[src/rtl/msg_arbiter.sv]
// Two-level round-robin message arbiter. It offers one source's message to the frame
// encoder, routes read strobes to that source and aborts a message that stalls too long.
module msg_arbiter #(
  parameter int               N_REQ     = 8,
  parameter logic [N_REQ-1:0] PRIO_MASK = {{(N_REQ-1){1'b0}}, 1'b1},
  parameter int               STARVE    = 4,
  parameter int               TIMEOUT   = 1024
) (
  input  logic               clk,
  input  logic               rst,
  input  logic               en,
  input  logic [N_REQ-1:0]   src_mask,
  input  logic [N_REQ-1:0]   req_bus,
  input  logic [8*N_REQ-1:0] len_bus,
  output logic [N_REQ-1:0]   rdreq_bus,
  output logic               msg_valid,
  output logic [4:0]         msg_src,
  output logic [7:0]         msg_len,
  input  logic               msg_ready,
  input  logic               beat,
  output logic               busy,
  output logic               timeout_err
);

  localparam int PW = (N_REQ > 1) ? $clog2(N_REQ) : 1;
  localparam int IW = $clog2(TIMEOUT + 1);
  localparam int SW = (STARVE > 0) ? $clog2(STARVE + 1) : 1;

  typedef enum logic [1:0] {S_IDLE, S_OFFER, S_BUSY, S_RELEASE} state_t;

  state_t         state;
  logic [PW-1:0]  src_q;
  logic [PW-1:0]  hi_ptr;
  logic [PW-1:0]  lo_ptr;
  logic [7:0]     beat_cnt;
  logic [IW-1:0]  idle_cnt;
  logic [SW-1:0]  starve_cnt;
  logic           grant_lo;
  logic           low_waiting;

  logic [N_REQ-1:0] elig;
  logic [N_REQ-1:0] elig_hi;
  logic [N_REQ-1:0] elig_lo;
  logic [PW:0]      pick_hi;
  logic [PW:0]      pick_lo;
  logic             low_wins;
  logic [PW-1:0]    win_idx;
  logic [7:0]       len_arr [N_REQ];

  // Returns {found, index} of the first set bit at or after ptr, wrapping around.
  function automatic logic [PW:0] rr_pick(input logic [N_REQ-1:0] vec,
                                          input logic [PW-1:0]    ptr);
    logic [PW:0] res;
    int          pos;
    res = '0;
    for (int off = N_REQ - 1; off >= 0; off--) begin
      pos = int'(ptr) + off;
      if (pos >= N_REQ) pos = pos - N_REQ;
      if (vec[PW'(pos)]) res = {1'b1, PW'(pos)};
    end
    return res;
  endfunction

  function automatic logic [PW-1:0] next_ptr(input logic [PW-1:0] p);
    return (int'(p) == N_REQ - 1) ? '0 : p + 1'b1;
  endfunction

  assign elig     = req_bus & ~src_mask;
  assign elig_hi  = elig & PRIO_MASK;
  assign elig_lo  = elig & ~PRIO_MASK;
  assign pick_hi  = rr_pick(elig_hi, hi_ptr);
  assign pick_lo  = rr_pick(elig_lo, lo_ptr);
  assign low_wins = pick_lo[PW] && (!pick_hi[PW] || starve_cnt >= SW'(STARVE));
  assign win_idx  = low_wins ? pick_lo[PW-1:0] : pick_hi[PW-1:0];
  assign msg_src  = 5'(src_q);

  always_comb begin
    for (int i = 0; i < N_REQ; i++) len_arr[i] = len_bus[8*i +: 8];
  end

  // NOTE: every signal assigned in always_comb gets a default first, otherwise a latch is inferred.
  // Only BUSY beats reach a source; the terminal beat already moved us to RELEASE,
  // so surplus beats fall on the floor. Reset gates the strobe in the same cycle.
  always_comb begin
    rdreq_bus = '0;
    if (!rst && state == S_BUSY && beat) rdreq_bus[src_q] = 1'b1;
  end

  // NOTE: sequential state uses non-blocking assignments so every register samples pre-edge values.
  always_ff @(posedge clk) begin
    if (rst) begin
      state       <= S_IDLE;
      src_q       <= '0;
      hi_ptr      <= '0;
      lo_ptr      <= '0;
      beat_cnt    <= '0;
      idle_cnt    <= '0;
      starve_cnt  <= '0;
      grant_lo    <= 1'b0;
      low_waiting <= 1'b0;
      msg_valid   <= 1'b0;
      msg_len     <= '0;
      busy        <= 1'b0;
      timeout_err <= 1'b0;
    end else begin
      timeout_err <= 1'b0;
      case (state)
        S_IDLE: begin
          if (en && (pick_hi[PW] || pick_lo[PW])) begin
            state       <= S_OFFER;
            msg_valid   <= 1'b1;
            busy        <= 1'b1;
            src_q       <= win_idx;
            msg_len     <= len_arr[win_idx];
            grant_lo    <= low_wins;
            low_waiting <= pick_lo[PW];
          end
        end
        S_OFFER: begin
          if (msg_ready) begin
            msg_valid <= 1'b0;
            beat_cnt  <= '0;
            idle_cnt  <= '0;
            state     <= (msg_len == 8'd0) ? S_RELEASE : S_BUSY;
          end
        end
        S_BUSY: begin
          if (beat) begin
            beat_cnt <= beat_cnt + 8'd1;
            idle_cnt <= '0;
            if (beat_cnt + 8'd1 == msg_len) state <= S_RELEASE;
          end else if (idle_cnt == IW'(TIMEOUT - 1)) begin
            timeout_err <= 1'b1;
            state       <= S_RELEASE;
          end else begin
            idle_cnt <= idle_cnt + 1'b1;
          end
        end
        S_RELEASE: begin
          busy  <= 1'b0;
          state <= S_IDLE;
          if (grant_lo) begin
            lo_ptr     <= next_ptr(src_q);
            starve_cnt <= '0;
          end else begin
            hi_ptr <= next_ptr(src_q);
            // Count high grants made while a low source was kept waiting; saturate at the limit.
            if (low_waiting && starve_cnt < SW'(STARVE)) starve_cnt <= starve_cnt + 1'b1;
          end
        end
      endcase
    end
  end

endmodule

[config.mk]
export PLATFORM = asap7
export DESIGN_NAME = msg_arbiter
export DESIGN_NICKNAME = d
export VERILOG_FILES = /design/src/rtl/msg_arbiter.sv
export SDC_FILE = /design/constraint.sdc
export NUM_CORES = 1
export LEC_CHECK = 0
export ABC_AREA = 0
export BUFFER_PORTS_ARGS = -buffer_cell BUFx4_ASAP7_75t_R
export CORE_ASPECT_RATIO = 1.2
export CORE_MARGIN = 2.5
export CORE_UTILIZATION = 51
export CORNER = BC
export CTS_CLUSTER_SIZE = 10
export DETAILED_ROUTE_END_ITERATION = 6
export PLACE_DENSITY_LB_ADDON = 0.1
export SETUP_SLACK_MARGIN = 5.0
export SLEW_MARGIN = 20
export SYNTH_ARGS = -nofsm -noshare
export SYNTH_HDL_FRONTEND = slang
export SYNTH_SLANG_ARGS = --single-unit
[constraint.sdc]
# times in ps, capacitances in fF
create_clock -name clk -period 276 [get_ports clk]
set_clock_uncertainty 10 [all_clocks]
set_input_delay 41.4 -clock clk [delete_from_list [all_inputs] [get_ports clk]]
set_output_delay 41.4 -clock clk [all_outputs]
set_load 3 [all_outputs]
# == Yosys cells after proc, flatten, opt, wreduce, memory -nomap -nowiden ==
# Cells that the tools add are included.
# op_classes
bitwise,5
n_mux,109
reduce_logical,26
addsub,34
n_lt_le_gt_ge,37
n_eq_ne,12
# ops
cell,n
less-than comparator 3 x 5 -> 1 bit (second input constant),16
two-way mux 4 bit,16
>= comparator 4 bit (second input constant),15
two-way mux 3 bit,20
binary-select mux 1 bit (select 3 bit),16
subtractor 3 x 1 -> 3 bit (second input constant),16
two-way mux 8 bit,5
two-way mux 1 bit,37
two-way mux 11 bit,3
adder 3 x 3 -> 4 bit (second input constant),8
binary-select mux 8 bit (select 3 bit),1
one-hot mux 11 bit (2 select lines),1
adder 3 x 2 -> 4 bit (second input constant),4
one-hot mux 8 bit (2 select lines),1
adder 11 x 1 -> 11 bit (second input constant),1
equality test 11 x 10 -> 1 bit (second input constant),1
two-way mux 2 bit,5
AND reduction 2 bit,5
AND reduction 3 bit,3
adder 3 x 1 -> 4 bit (second input constant),2
adder 8 x 1 -> 8 bit (second input constant),1
AND 8 bit,1
equality test 8 bit,1
>= comparator 3 x 4 -> 1 bit (second input constant),2
other kinds (25),42
# totals
regBits,46
inputBits,85
wordCells,236
out_inout_bits,24

# == Depth between registers and ports, before layout ==
# Gate-level depths: netlist of run 1.
# depth
word_depth,22
mapped_depth,12
depth_no_buf,10

# == Least setup slack after synthesis of run 1 ==
# No wires, ideal clock.
# synth_path
path_kind,reg2reg
from,reg lo_ptr[0]
to,reg msg_len[1]
path_stages_with_launch,13
path_slack_ps,-38.1
period_less_slack_ps,314.1
t_required_ps,250.8
t_arrival_ps,288.9
path_cell_list,DFFHQNx1 > BUFx6f > NOR2x2 > AND3x1 > OR4x1 > OA21x2 > OA211x2 > OAI21x1 > AO32x2 > BUFx6f > AO221x1 > AND3x1 > OA31x2
# synth_via
elab_chain_cells,20
# synth_lines
element,line_no,source
start: declaration,34,logic [PW-1:0] lo_ptr;
start signal: assignment,143,lo_ptr <= next_ptr(src_q);
adder 3 x 3 -> 4 bit,57,pos = int'(ptr) + off;
>= comparator 4 bit or subtractor 3 x 1 -> 3 bit (tied branches),58,if (pos >= N_REQ) pos = pos - N_REQ;
two-way mux 3 bit,58,
binary-select mux 1 bit (select 3 bit),59,"if (vec[PW'(pos)]) res = {1'b1, PW'(pos)};"
two-way mux 1 bit (not written as such) (2 in a row),59,
two-way mux 4 bit (7 in a row),59,
two-way mux 4 bit *,59,
logical AND 1 bit,73,assign low_wins = pick_lo[PW] && (!pick_hi[PW] || starve_cnt >= SW'(STARVE));
two-way mux 3 bit,74,assign win_idx = low_wins ? pick_lo[PW-1:0] : pick_hi[PW-1:0];
NOT 3 -> 4 bit (not written as such),114,msg_len <= len_arr[win_idx];
binary-select mux 8 bit (select 3 bit),114,
two-way mux 8 bit (not written as such) (2 in a row),114,
end signal: assignment,114,
end: declaration,18,"output logic [7:0] msg_len,"
# Mark *: on every way between the ends. The rest lies on a longest branch, timed or not. The select of a mux whose other input is x is not followed.
# A chain may end at the register's enable or synchronous reset.

# == Worst setup path after layout of run 1 ==
# layout_path
from,reg lo_ptr[1]
to,reg msg_len[1]
# Same word-level chain as after synthesis.

==> impl.org, run 1 <==
** Placement
- Cell total after placement :: about 800
- Post-DP HPWL :: about 1500 um
- Routability congestion estimate from global placement :: around 0.55
- Port Buf Inserts :: 106

** Worst setup path
- For the worst flop-to-flop path, the logic depth is 12.
- Maximum fanout encountered on the critical timing path :: 8
- STA puts the critical path data required time at 302 ps.
- Destination of the worst register-to-register timing path :: msg_len[1]$_SDFFE_PP0P_
- Cell type of the slowest stage on the worst timing path :: DFFHQNx2
- Signal arrival time at the worst endpoint :: approximately 350 ps
- Crit path cell chain :: BUFx6f, NOR2x2, XNOR2x2, OR4x1, OA21x2, OA211x2, OAI21x1, AO32x2, BUFx3, AO221x1, AND3x1, OA31x2
- Together, buffers and inverters on the worst path number 2.
- Worst reg-to-reg setup slack :: -45 ps
- STA classifies the critical path endpoint as a flop.
- Among cell families on the critical path, the largest total delay comes from compound AO/OA/AOI/OAI gates.
- The worst setup path is launched from a flop.
- Path type of the worst setup path :: flop to flop
- Stage delay of the slowest cell on the critical path :: ~56 ps
- FF-to-FF Start :: lo_ptr[1]$_SDFFE_PP0P_

** Yosys
- Summing the areas of all and, or, nand and nor instances in the mapped netlist gives approximately a third of the synthesized area.
- The share of the Yosys chip area taken by registers is 19.8%.
- For this run, the number of Yosys warnings is 1.
- Number of distinct library cells after synthesis :: 42
- After synthesis the cells add up to 63.3 um2.
- Adder-cell area share of the yosys netlist :: 0%
- Syn_area_per_cell :: between 0.1 and 0.15 um2
- Summing the areas of all compound-gate instances in the mapped netlist gives 34.1% of the synthesized area.
- The synthesized design contains 43 register bits.
- Post-synth top flop :: DFFHQNx1
- Share of flip-flops with an asynchronous set or reset after synthesis :: 0%
- The synthesized netlist devotes between 3 and 4% of its cell area to XOR and XNOR gates.
- Largest family of logic cells by synthesized area :: compound AO/OA/AOI/OAI gates
- In the synthesized netlist, the number of instances is 558.

** Clock network
- The longest clock path from root to sink contains 2 buffers.
- In this run the clock root is driven by a BUFx4.
- The number of clock buffers added by TritonCTS is 5.
- Clock-pin slew was measured on the worst setup and hold paths at 19 ps.
- The clock reaches the later pin of the worst-skew pair after approximately 43 ps.
- CTS hold repair buffers :: 0
- H-tree depth reported by CTS :: 2
- TritonCTS built the clock tree.
- The clock drives 43 sinks.

** Floorplan
- around 110 I/O pins were placed.
- Die boundary height :: 17.2 um
- The die covers between 200 and 300 um2.
- Area of the placeable core :: around 120 um2
- In this run the core area contains between 40 and 50 standard-cell rows.
- DIE WIDTH :: 15.2 um
- Initial core utilization :: a little over half

** STA
- Final setup viols :: 13
- For the pin with the worst max-slew slack, the measured transition is between 100 and 150 ps.
- The final count of hold timing violations was 0.
- Subtracting the final worst setup slack from the clock period gives around 320 ps.
- Setup repair after global routing could not meet its margin everywhere.
- Rel. slew slack :: between 60% and 70%
- Min setup slack post-route :: -45.1 ps
- Final Slew Violations :: 0
- After routing, the total negative slack on setup checks comes to -423 ps.
- On the final layout, the worst hold slack is ~12 ps.
- Share of the clock period used by the worst path :: 116%
- Static timing analysis puts the maximum clock frequency at 3.11 GHz.

** Pwr
- For this design the static power due to leakage is roughly 0.06 uW.
- Total power density per cell area :: between 10,000 and 15,000 nW/um2
- Peak supply drop :: between 5000 and 6000 uV

** Worst hold path
- The worst hold path belongs to the class primary input to flop.
- Hold depth :: 2
- The worst hold path begins at rst.
- The worst hold path terminates at idle_cnt[5]$_SDFFE_PP0P_.

** Drt
- Final routed wirelength across all metal layers :: 1790 um
- Routed length on M4 :: between 200 and 250 um
- After detailed routing, the number of remaining DRC violations is 0.
- After detailed routing, the average wire length per cell comes to 2.20 um.
- The detailed router placed roughly 6,000 vias in this run.
- In the final routing, the length of wire on M2 measures 571 um.
- M3 layer wire length in the routed design :: 852 um
- The first detailed-routing pass took 4 iterations.
- The first routing iteration left ~210 violations.
- In this run the remaining antenna-violating nets after routing total 0.
- DR vias/cell :: between 7 and 8

** Global routing
- Pin count of the biggest net entering global routing :: 23
- Global routing consumed, on the M4 layer, 3.66% of the routing resources.
- In the global route stage, M2 resource usage came out at approximately 15%.
- For this run, global-route usage on M3 was measured as between 15 and 20%.
- Vias in the first global route :: ~5,700
- Summed over all layers, the global routing overflow is 0.
- The first global-routing pass estimated roughly 2800 um of wire.
- Global routing consumed, over all layers together, under 10% of the routing resources.
- The layer flagged by global routing as most heavily used is M3.

** Cells and area
- After filler insertion, the fill cell instance count of the layout stands at a little over 700.
- Signed area change from the synthesized netlist to the final layout :: 32.5%
- Post-layout net count :: slightly above 800
- Ant diodes :: 0
- Cells with a size suffix above 1 make up between 40% and 50% of the layout.
- Count of placed standard cells in the final layout, fillers left out :: just over 800

** Status
- The run finished, with violations left.
- The checks that failed: negative setup slack.

** Job
- Max-cap violations :: 0
worst max path at each step:
stage,cells past startpoint,slack (ps),end,startpoint
final,12,-45,msg_len[1]$_SDFFE_PP0P_,lo_ptr[1]$_SDFFE_PP0P_
after global placement,12,-47,msg_len[6]$_SDFFE_PP0P_,lo_ptr[1]$_SDFFE_PP0P_
after detailed placement,13,-50,msg_len[7]$_SDFFE_PP0P_,lo_ptr[0]$_SDFFE_PP0P_
after floorplan,12,-35,msg_len[1]$_SDFFE_PP0P_,lo_ptr[0]$_SDFFE_PP0P_
after global routing,12,-53,msg_len[2]$_SDFFE_PP0P_,lo_ptr[1]$_SDFFE_PP0P_
after CTS,12,-43,msg_len[7]$_SDFFE_PP0P_,lo_ptr[0]$_SDFFE_PP0P_
layout by cell type, fill, tap and decap left out, types with 2 or more instances in the layout:
master | Yosys | routed
AOI211x1 | 6 | 6
NAND2x1 | 28 | 27
INVx1 | 59 | 58
AO221x1 | 37 | 37
OR5x1 | 3 | 3
XNOR2x2 | 13 | 13
AO32x1 | 3 | 3
BUFx6f | 4 | 19
TIELOx1 | 1 | 2
DFFHQNx1 | 43 | 40
AND4x1 | 22 | 22
BUFx3 | 8 | 77
OR3x2 | 2 | 3
AND2x4 | 0 | 3
AOI21x1 | 16 | 16
AND2x2 | 20 | 17
XOR2x2 | 2 | 2
INVx2 | 1 | 2
AND3x1 | 78 | 75
OR4x1 | 10 | 10
OA33x2 | 2 | 2
AOI221x1 | 2 | 2
NOR2x1 | 20 | 18
BUFx4 | 0 | 111
DFFHQNx2 | 0 | 3
AO21x1 | 32 | 32
OA31x2 | 10 | 10
OAI21x1 | 9 | 9
NOR2x2 | 1 | 3
OR2x2 | 7 | 7
OA21x2 | 34 | 34
OA211x2 | 14 | 14
OR3x1 | 28 | 27
AND3x2 | 0 | 2
where the power goes:
| group | total (uW) | switching, uW | internal, uW |
|---|---|---|---|
| sequential | 291 | 23.9 | 267 |
| clock | 131 | 80.4 | 50.3 |
| combinational | 457 | 202 | 254 |
registers in the layout, indices dropped and copies added, names as in the netlist:
signal	count
state	2
lo_ptr	3
beat_cnt	8
timeout_err	1
starve_cnt	3
busy	1
msg_valid	1
src_q	3
grant_lo	1
idle_cnt	11
low_waiting	1
msg_len	8
cell usage after synthesis (3+ instances only):
master,n,area (um2)
AND3x1,78,6.82
INVx1,59,2.58
DFFHQNx1,43,12.5
AO221x1,37,5.39
OA21x2,34,3.47
AO21x1,32,2.80
BUFx2,30,2.19
NAND2x1,28,2.45
OR3x1,28,2.45
AND4x1,22,2.25
AND2x2,20,1.75
NOR2x1,20,1.75
AOI21x1,16,1.87
OA211x2,14,1.63
XNOR2x2,13,2.08
OA31x2,10,2.19
OR4x1,10,1.02
OAI21x1,9,1.05
BUFx3,8,0.700
OR2x2,7,0.612
AOI211x1,6,1.05
BUFx6f,4,0.583
AO32x1,3,0.350
OR5x1,3,0.350
cell families (layout without fill, tap and decap cells):
group | count (synthesis) | after routing
other | 1 | 2
buffers and inverters | 104 | 269
AO/OA/AOI/OAI | 172 | 172
flip-flops | 43 | 43
XOR/XNOR | 15 | 15
AND/OR/NAND/NOR | 223 | 223
worst register-to-register path, stage delays in order, from the launching register on:
cell,delay (ps)
DFFHQNx2,56
BUFx6f,20
NOR2x2,14
XNOR2x2,28
OR4x1,27
OA21x2,17
OA211x2,26
OAI21x1,10
AO32x2,27
BUFx3,19
AO221x1,21
AND3x1,21
OA31x2,20
layout make-up:
type	instances	area (um2)	share of cell area, %
Multi-Input combinational cell	410	45.0	53.7
Sequential cell	43	12.6	15.0
Inverter	60	2.65	3.16
Tap cell	88	2.57	3.06
Clock buffer	6	0.583	0.695
Timing Repair Buffer	202	20.3	24.2
Clock inverter	1	0.0729	0.0869
Tie cell	2	0.0875	0.104
what timing repair did:
item,in CTS,in global routing
setup buffers,2,0
endpoints found under the setup margin,18,20
pin swaps,3,6
cloned,1,1
gates resized for setup,14,7
layer usage:
metal | part of all wire [%] | vias to the layer above
M2 | 32 | 3160
M6 | 0 | 0
M1 | - | 2384
M4 | 13 | 69
M3 | 48 | 419
M5 | 6.9 | 0
M7 | 0 | -
metrics by stage:
step | instance area [um2] | utilization (%) | worst slack [ps] | power (uW)
after global placement | 82.2 | 68.5 | -46.6 | 739
final | 83.9 | 69.9 | -45.1 | 878
after CTS | 83.5 | 69.6 | -42.9 | 872
after global routing | 83.9 | 69.9 | -53.4 | 902
after floorplan | 63.9 | - | -34.9 | 617
after detailed placement | 82.2 | 68.5 | -49.8 | 743
Power figures use the tool's default switching activity.
==> inputs of run 2 (changes only) <==
Clock period 276 ps to 265 ps, I/O delays scaled along.
==> impl.org, run 2 (same netlist as run 1, synthesis figures left out) <==
** Floorplan
- The total area inside the core boundary comes to approximately 120 um2.
- Boundary pin count :: 109
- From bottom edge to top edge, the die measures 17.2 um.
- Once the floorplan was initialized, standard cells occupied 52.8% of the core.
- The die covers about 260 um2.
- DIE WIDTH :: roughly 15 um
- The initialized floorplan defines 44 standard-cell rows.

** Cells and area
- The register with the most flip-flops in the final layout is idle_cnt.
- The area growth from synthesis to layout is 35.2%.
- The number of antenna diodes in the final layout is 0.
- In the final layout, the registers with the most flip-flops are idle_cnt x11, beat_cnt x8, msg_len x8.
- The filler cells instantiated in the layout total 662.
- Flip-flop count of the largest register, all copies and words added :: 11
- Commonest cells after routing, fill and taps aside :: BUFx4, BUFx3, AND3x1
- Most common library cell in the layout ignoring fill and taps :: BUFx4
- After the last flow step, the layout net total stands at between 800 and 900.
- In the final layout, the share of cells above drive strength 1 is 46.7%.

** Clock network
- Root cell of the clock tree :: BUFx4
- Counting along the longest clock path gives a buffer depth of 2.
- The H-tree generated during clock tree synthesis spans 2 levels.
- Num Clock Sinks :: 43
- Counting the buffers created by CTS gives 5.
- Clock tree from TritonCTS :: built
- Clock transition at the register clock pins on the worst setup and hold paths after CTS :: just under 20 ps
- The clock reaches the later pin of the worst-skew pair after 44 ps.

** Drt
- After detailed routing, the average wire length per cell comes to between 2 and 2.5 um.
- In the routed design, unresolved DRC markers number 0.
- The first routing iteration left about 160 violations.
- Count of antenna-violating nets left after detailed routing :: 0
- Summed over all layers, the routed wires come to between 1500 and 2000 um.
- Initial DRT Pass Iterations :: 4
- DR vias/cell :: 7.29
- Number of vias in the routed layout :: 5,986

** Placement
- Post-DP HPWL :: 1510 um
- Routability congestion estimate from global placement :: 0.534
- Port buffering added about 110 buffers.

** STA
- Minimum clock period after layout :: about 320 ps
- Achievable clock frequency :: ~3.1 GHz
- Setup violations remaining at the end of the flow were counted as 16.
- In the finished design, the share of the clock period the worst path needs comes to 120%.
- Final Hold Fails :: 0
- Rel. slew slack :: 66.4%
- Final Slew Violations :: 0
- After layout, the worst setup slack is -53.6 ps.
- For the pin with the worst max-slew slack, the measured transition is roughly 110 ps.
- Unrepaired setup endpoints after global routing :: true
- Setup total negative slack on the finished layout was measured at -539 ps.
- Hold is met by between 2 and 3 ps.

** Global routing
- Global routing finished with a remaining overflow of 0.
- Total routing resource utilization after global routing :: just over 8%
- The first global-routing pass estimated 2810 um of wire.
- Pin count of the biggest net entering global routing :: 33
- The via count of the first global-routing pass was roughly 5,700.

** Worst setup path
- Most numerous cell on the critical path :: BUFx6f
- Crit path cell chain :: BUFx6f, BUFx6f, OR3x2, AO21x1, OA33x2, OA211x2, OAI21x1, AO32x2, BUFx3, AO221x1, AND3x1, OA31x2
- For the worst setup path, the data required time is between 200 and 300 ps.
- Maximum fanout encountered on the critical timing path :: 7
- STA puts the critical path data arrival time at ~340 ps.
- Launching element type of the critical path :: flop
- Path type of the worst setup path :: flop to flop
- The worst setup path is captured at a flop.
- The slowest stage of the critical path belongs to the cell DFFHQNx1.
- Stage delay of the slowest cell on the critical path :: 39 ps
- Buffering stage count on the worst path with inverters included :: 3
- In this design, the largest share of critical-path delay is due to compound AO/OA/AOI/OAI gates.

** Pwr
- Lkg Pwr :: 0.0635 uW
- Total power for the finished layout comes to 935 uW.
- In this run the power density over the cells is ~11,000 nW/um2.
- Across the VDD grid, the largest voltage drop is approximately 4700 uV.

** Worst hold path
- Hold crit path type :: primary input to flop

** Status
- The flow ran to the end, but the final reports show violations.
- The final reports fail on negative setup slack.

** Job
- Max-cap violations :: 0
[run 2: cell count changes in the layout (fill, tap and decap cells not counted), moves of 2 or more]
cell / change
AND3x4: +3
BUFx12f: +2
BUFx3: +2
BUFx6f: +2
DFFHQNx1: +2
DFFHQNx2: -2
[run 2: final timing paths]
| path | depth (start not counted) | startpoint | end | slack, ps |
|---|---|---|---|---|
| worst max register to register | 12 | lo_ptr[0]$_SDFFE_PP0P_ | msg_len[4]$_SDFFE_PP0P_ | -54 |
| worst min-delay path | 2 | rst | idle_cnt[8]$_SDFFE_PP0P_ | 3 |
| worst min register to register | 1 | low_waiting$_SDFFE_PP0P_ | low_waiting$_SDFFE_PP0P_ | 33 |
| worst max-delay path | 12 | lo_ptr[0]$_SDFFE_PP0P_ | msg_len[4]$_SDFFE_PP0P_ | -54 |
[run 2: layout make-up]
type / instances / area (um2) / share of cell area (%)
Multi-Input combinational cell: 412 / 45.6 / 53.3
Timing Repair Buffer: 208 / 21.3 / 24.9
Sequential cell: 43 / 12.6 / 14.7
Inverter: 60 / 2.74 / 3.20
Tap cell: 88 / 2.57 / 3.00
Clock buffer: 6 / 0.583 / 0.682
Clock inverter: 2 / 0.146 / 0.170
Tie cell: 2 / 0.0875 / 0.102
[run 2: power breakdown]
part           internal [uW]  switching [uW]  total (uW)
combinational            275             216         491
clock                   54.3            86.0         140
sequential               277            25.7         303
[run 2: layer usage]
metal	wire length (um)	global-route usage [%]
M6	0	0
M2	578	15.7
M5	107	3.17
M7	0	0
M3	900	16.9
M4	253	3.60
[run 2: timing repair]
item,CTS,global route
setup buffers,15,1
cloned,3,1
hold buffers,0,0
pin swaps,26,19
resized for setup,28,5
setup endpoints to repair,20,19
[run 2: through the flow]
stage	area, um2	cells	util (%)	worst slack (ps)
3_5_place_dp	81.6	794	68.0	-56.4
5_1_grt	85.6	821	71.3	-60.2
6_report	85.6	821	71.3	-53.6
2_1_floorplan	64.1	559	-	-45.9
3_3_place_gp	81.6	794	68.0	-53.9
4_1_cts	85.3	819	71.1	-48.4
==> inputs of run 3 (changes only) <==
==> constraint.sdc (replaced) <==
# times in ps, capacitances in fF
create_clock -name clk -period 265 [get_ports clk]
set_clock_uncertainty 10 [all_clocks]
set_input_delay 13.25 -clock clk [delete_from_list [all_inputs] [get_ports clk]]
set_output_delay 13.25 -clock clk [all_outputs]
set_load 3 [all_outputs]
==> impl.org, run 3 (same netlist as run 1, synthesis figures left out) <==
** Status
- Result of the run :: finished, violations left
- The checks that failed: negative setup slack.

** Worst hold path
- The worst hold path begins at len_bus[27].
- Hold crit path type :: primary input to flop

** Worst setup path
- In this run the critical register-to-register path is launched from lo_ptr[1]$_SDFFE_PP0P_.
- Maximum fanout encountered on the critical timing path :: 11
- The most critical setup path has its startpoint at lo_ptr[1]$_SDFFE_PP0P_.
- Path type of the worst setup path :: flop to flop
- The worst setup path is captured at a flop.
- Buffering stage count on the worst path with inverters included :: 2
- Crit path cell chain :: BUFx3, NOR2x2, XNOR2x2, OR4x1, OA21x2, OA211x2, OAI21x1, AO32x2, BUFx6f, AO221x1, AND3x1, OA31x2
- Data arrives at the worst endpoint at approximately 350 ps.
- Worst reg-to-reg setup slack :: -59 ps
- STA puts the critical path data required time at slightly below 300 ps.
- Stage delay of the slowest cell on the critical path :: 53 ps
- Launching element type of the critical path :: flop
- Category of cells accounting for the largest share of critical-path delay :: compound AO/OA/AOI/OAI gates
- Cell type of the slowest stage on the worst timing path :: DFFHQNx2

** Cells and area
- Count of placed standard cells in the final layout, fillers left out :: just over 800
- The final layout contains 811 nets.
- Relative to the synthesized area, the layout overhead comes to 33.3%.
- 0 antenna diodes ended up in the layout.
- The library cells used most frequently in the layout, excluding fill and tap cells, are BUFx4, AND3x1, BUFx3.
- Utilization after layout :: between 70% and 80%
- The finished cells cover around 84 um2.
- Biggest register :: idle_cnt
- Storage cell area :: 12.6 um2
- The library cell used most frequently in the layout, excluding fill and tap cells, is BUFx4.
- Number of fillers in the final layout :: between 600 and 700
- Biggest regs :: idle_cnt x11, beat_cnt x8, msg_len x8
- Flip-flop count of the largest register, all copies and words added :: 11
- Share of final-layout standard cells stronger than drive strength 1 :: between 40% and 50%
- Multi-input logic area :: about 45 um2

** Clock network
- The tree is rooted in a BUFx4.
- Clock latency on the worst-skew pair, taken at its later pin, is 43 ps.
- Number of CTS-inserted buffers :: 5
- H-tree depth reported by CTS :: 2
- TritonCTS built the clock tree.
- Clock-pin slew was measured on the worst setup and hold paths at 19 ps.
- No sink is reached through more buffers than the 2 on the longest clock path.
- The clock net in this run drives a total of between 40 and 50 sinks.

** Drt
- Initial DRC Count :: approximately 160
- M3 layer wire length in the routed design :: between 800 and 900 um
- Count of antenna-violating nets left after detailed routing :: 0
- After detailed routing, the M4 layer carries roughly 220 um of wire.
- The final layout contains routed wiring with a total length of around 1800 um.
- Detailed routing inserted a total of between 6,000 and 7,000 vias.
- In the final routing, the length of wire on M2 measures roughly 600 um.
- For this run, design rule violations remaining after detail routing come to 0.
- Dividing the detail-routed wire length by the instance count gives between 2 and 2.5 um.
- Initial DRT Pass Iterations :: 4
- DR vias/cell :: 7.38

** STA
- On the final layout, the worst hold slack is ~1.6 ps.
- For the pin with the worst max-slew slack, the measured transition is 107 ps.
- Rel. slew slack :: 66.6%
- The final count of hold timing violations is 0.
- Once routing completed, OpenROAD measured the worst setup slack at -59.4 ps.
- The number of pins exceeding their max-slew limit in the final report is 0.
- Timing would allow up to around 3.1 GHz.
- Final setup viols :: 14
- Setup repair after global routing could not meet its margin everywhere.
- The final critical path takes up 122% of the cycle.
- Minimum clock period after layout :: between 300 and 400 ps

** Placement
- Summing all placed instances gives a cell area of 81.3 um2.
- The number of placed instances, taps included, is 790.
- At the end of routability-driven placement, the weighted congestion stood at between 0.5 and 0.6.
- The count of buffers added on input and output ports is between 100 and 150.
- The HPWL after detailed placement is ~1500 um.

** Pwr
- NetSw :: 319 uW
- The clock network accounts for between 10% and 20% of the total power.
- Logic gate share of total power :: slightly above 50%
- Total power density per cell area :: between 10,000 and 15,000 nW/um2
- Flop pwr share :: approximately 32%
- Fraction of power spent switching nets :: ~34%
- Int Power :: between 600 and 700 uW
- Lkg Pwr :: 0.0616 uW
- VDD sags by at most 5080 uV.

** Global routing
- Vias in the first global route :: ~5,700
- After global routing the overflow that remains totals 0.
- For this run, the total global-route usage over all layers was measured as roughly 8%.
- Entering global routing, the biggest net connects 24 pins.
- Wire length of the first global-routing pass :: ~2800 um

** Floorplan
- Boundary pin count :: 109
- The core region is ~120 um2.
- Die boundary height :: 17.2 um
- Initial core utilization :: between 50% and 60%
- The die is approximately 15 um wide.
- The floorplan step defined a die boundary enclosing 261 um2.
- Row count :: 44

** Job
- Max-cap violations :: 0
## run 3: worst register-to-register path, stage by stage (launching register included)
cell,delay [ps]
DFFHQNx2,53
BUFx3,20
NOR2x2,15
XNOR2x2,29
OR4x1,27
OA21x2,18
OA211x2,26
OAI21x1,10
AO32x2,28
BUFx6f,18
AO221x1,23
AND3x1,21
OA31x2,20
## run 3: worst paths after layout
kind,end,cells after the start
worst max-delay path,msg_len[2]$_SDFFE_PP0P_,12
worst min-delay path,msg_len[3]$_SDFFE_PP0P_,4
worst max register to register,msg_len[2]$_SDFFE_PP0P_,12
worst min register to register,low_waiting$_SDFFE_PP0P_,1
## run 3: metrics by stage
step                      setup TNS, ps  total power, uW  setup WS [ps]
final                              -600              946          -59.4
after detailed placement           -607              770          -57.7
after CTS                          -521              929          -52.2
after global routing               -702              973          -65.8
after floorplan                    -416              648          -45.9
after global placement             -529              766          -51.9
## run 3: timing repair
item | in CTS | in global routing
setup buffers | 2 | 5
gates resized for setup | 6 | 13
cloned | 0 | 4
endpoints found under the setup margin | 21 | 17
pin swaps | 2 | 15
hold buffers | 6 | 0
hold endpoints to repair | 15 | 0
## run 3: area by class of cell
cell class / instances / share of cell area, %
sequential: 43 / 14.9
clock buffer: 7 / 1.02
inverter: 60 / 3.16
timing repair buffer: 202 / 24.2
tap: 88 / 3.04
multi-input combinational: 412 / 53.5
tie: 2 / 0.104
## run 3: power groups by stage
stage	combinational, uW	sequential [uW]	clock (uW)
finish	482	303	162
global placement	453	312	0
detailed placement	457	313	0
global route	500	304	169
CTS	464	303	162
floorplan	346	301	0
## run 3: routing by layer
metal,GRT usage [%],part of all wire [%],vias up
M1,-,-,2393
M2,15.7,33,3167
M3,16.4,49,373
M4,3.36,12,72
M5,3.44,6.5,0
M6,0,0,0
M7,0,0,-
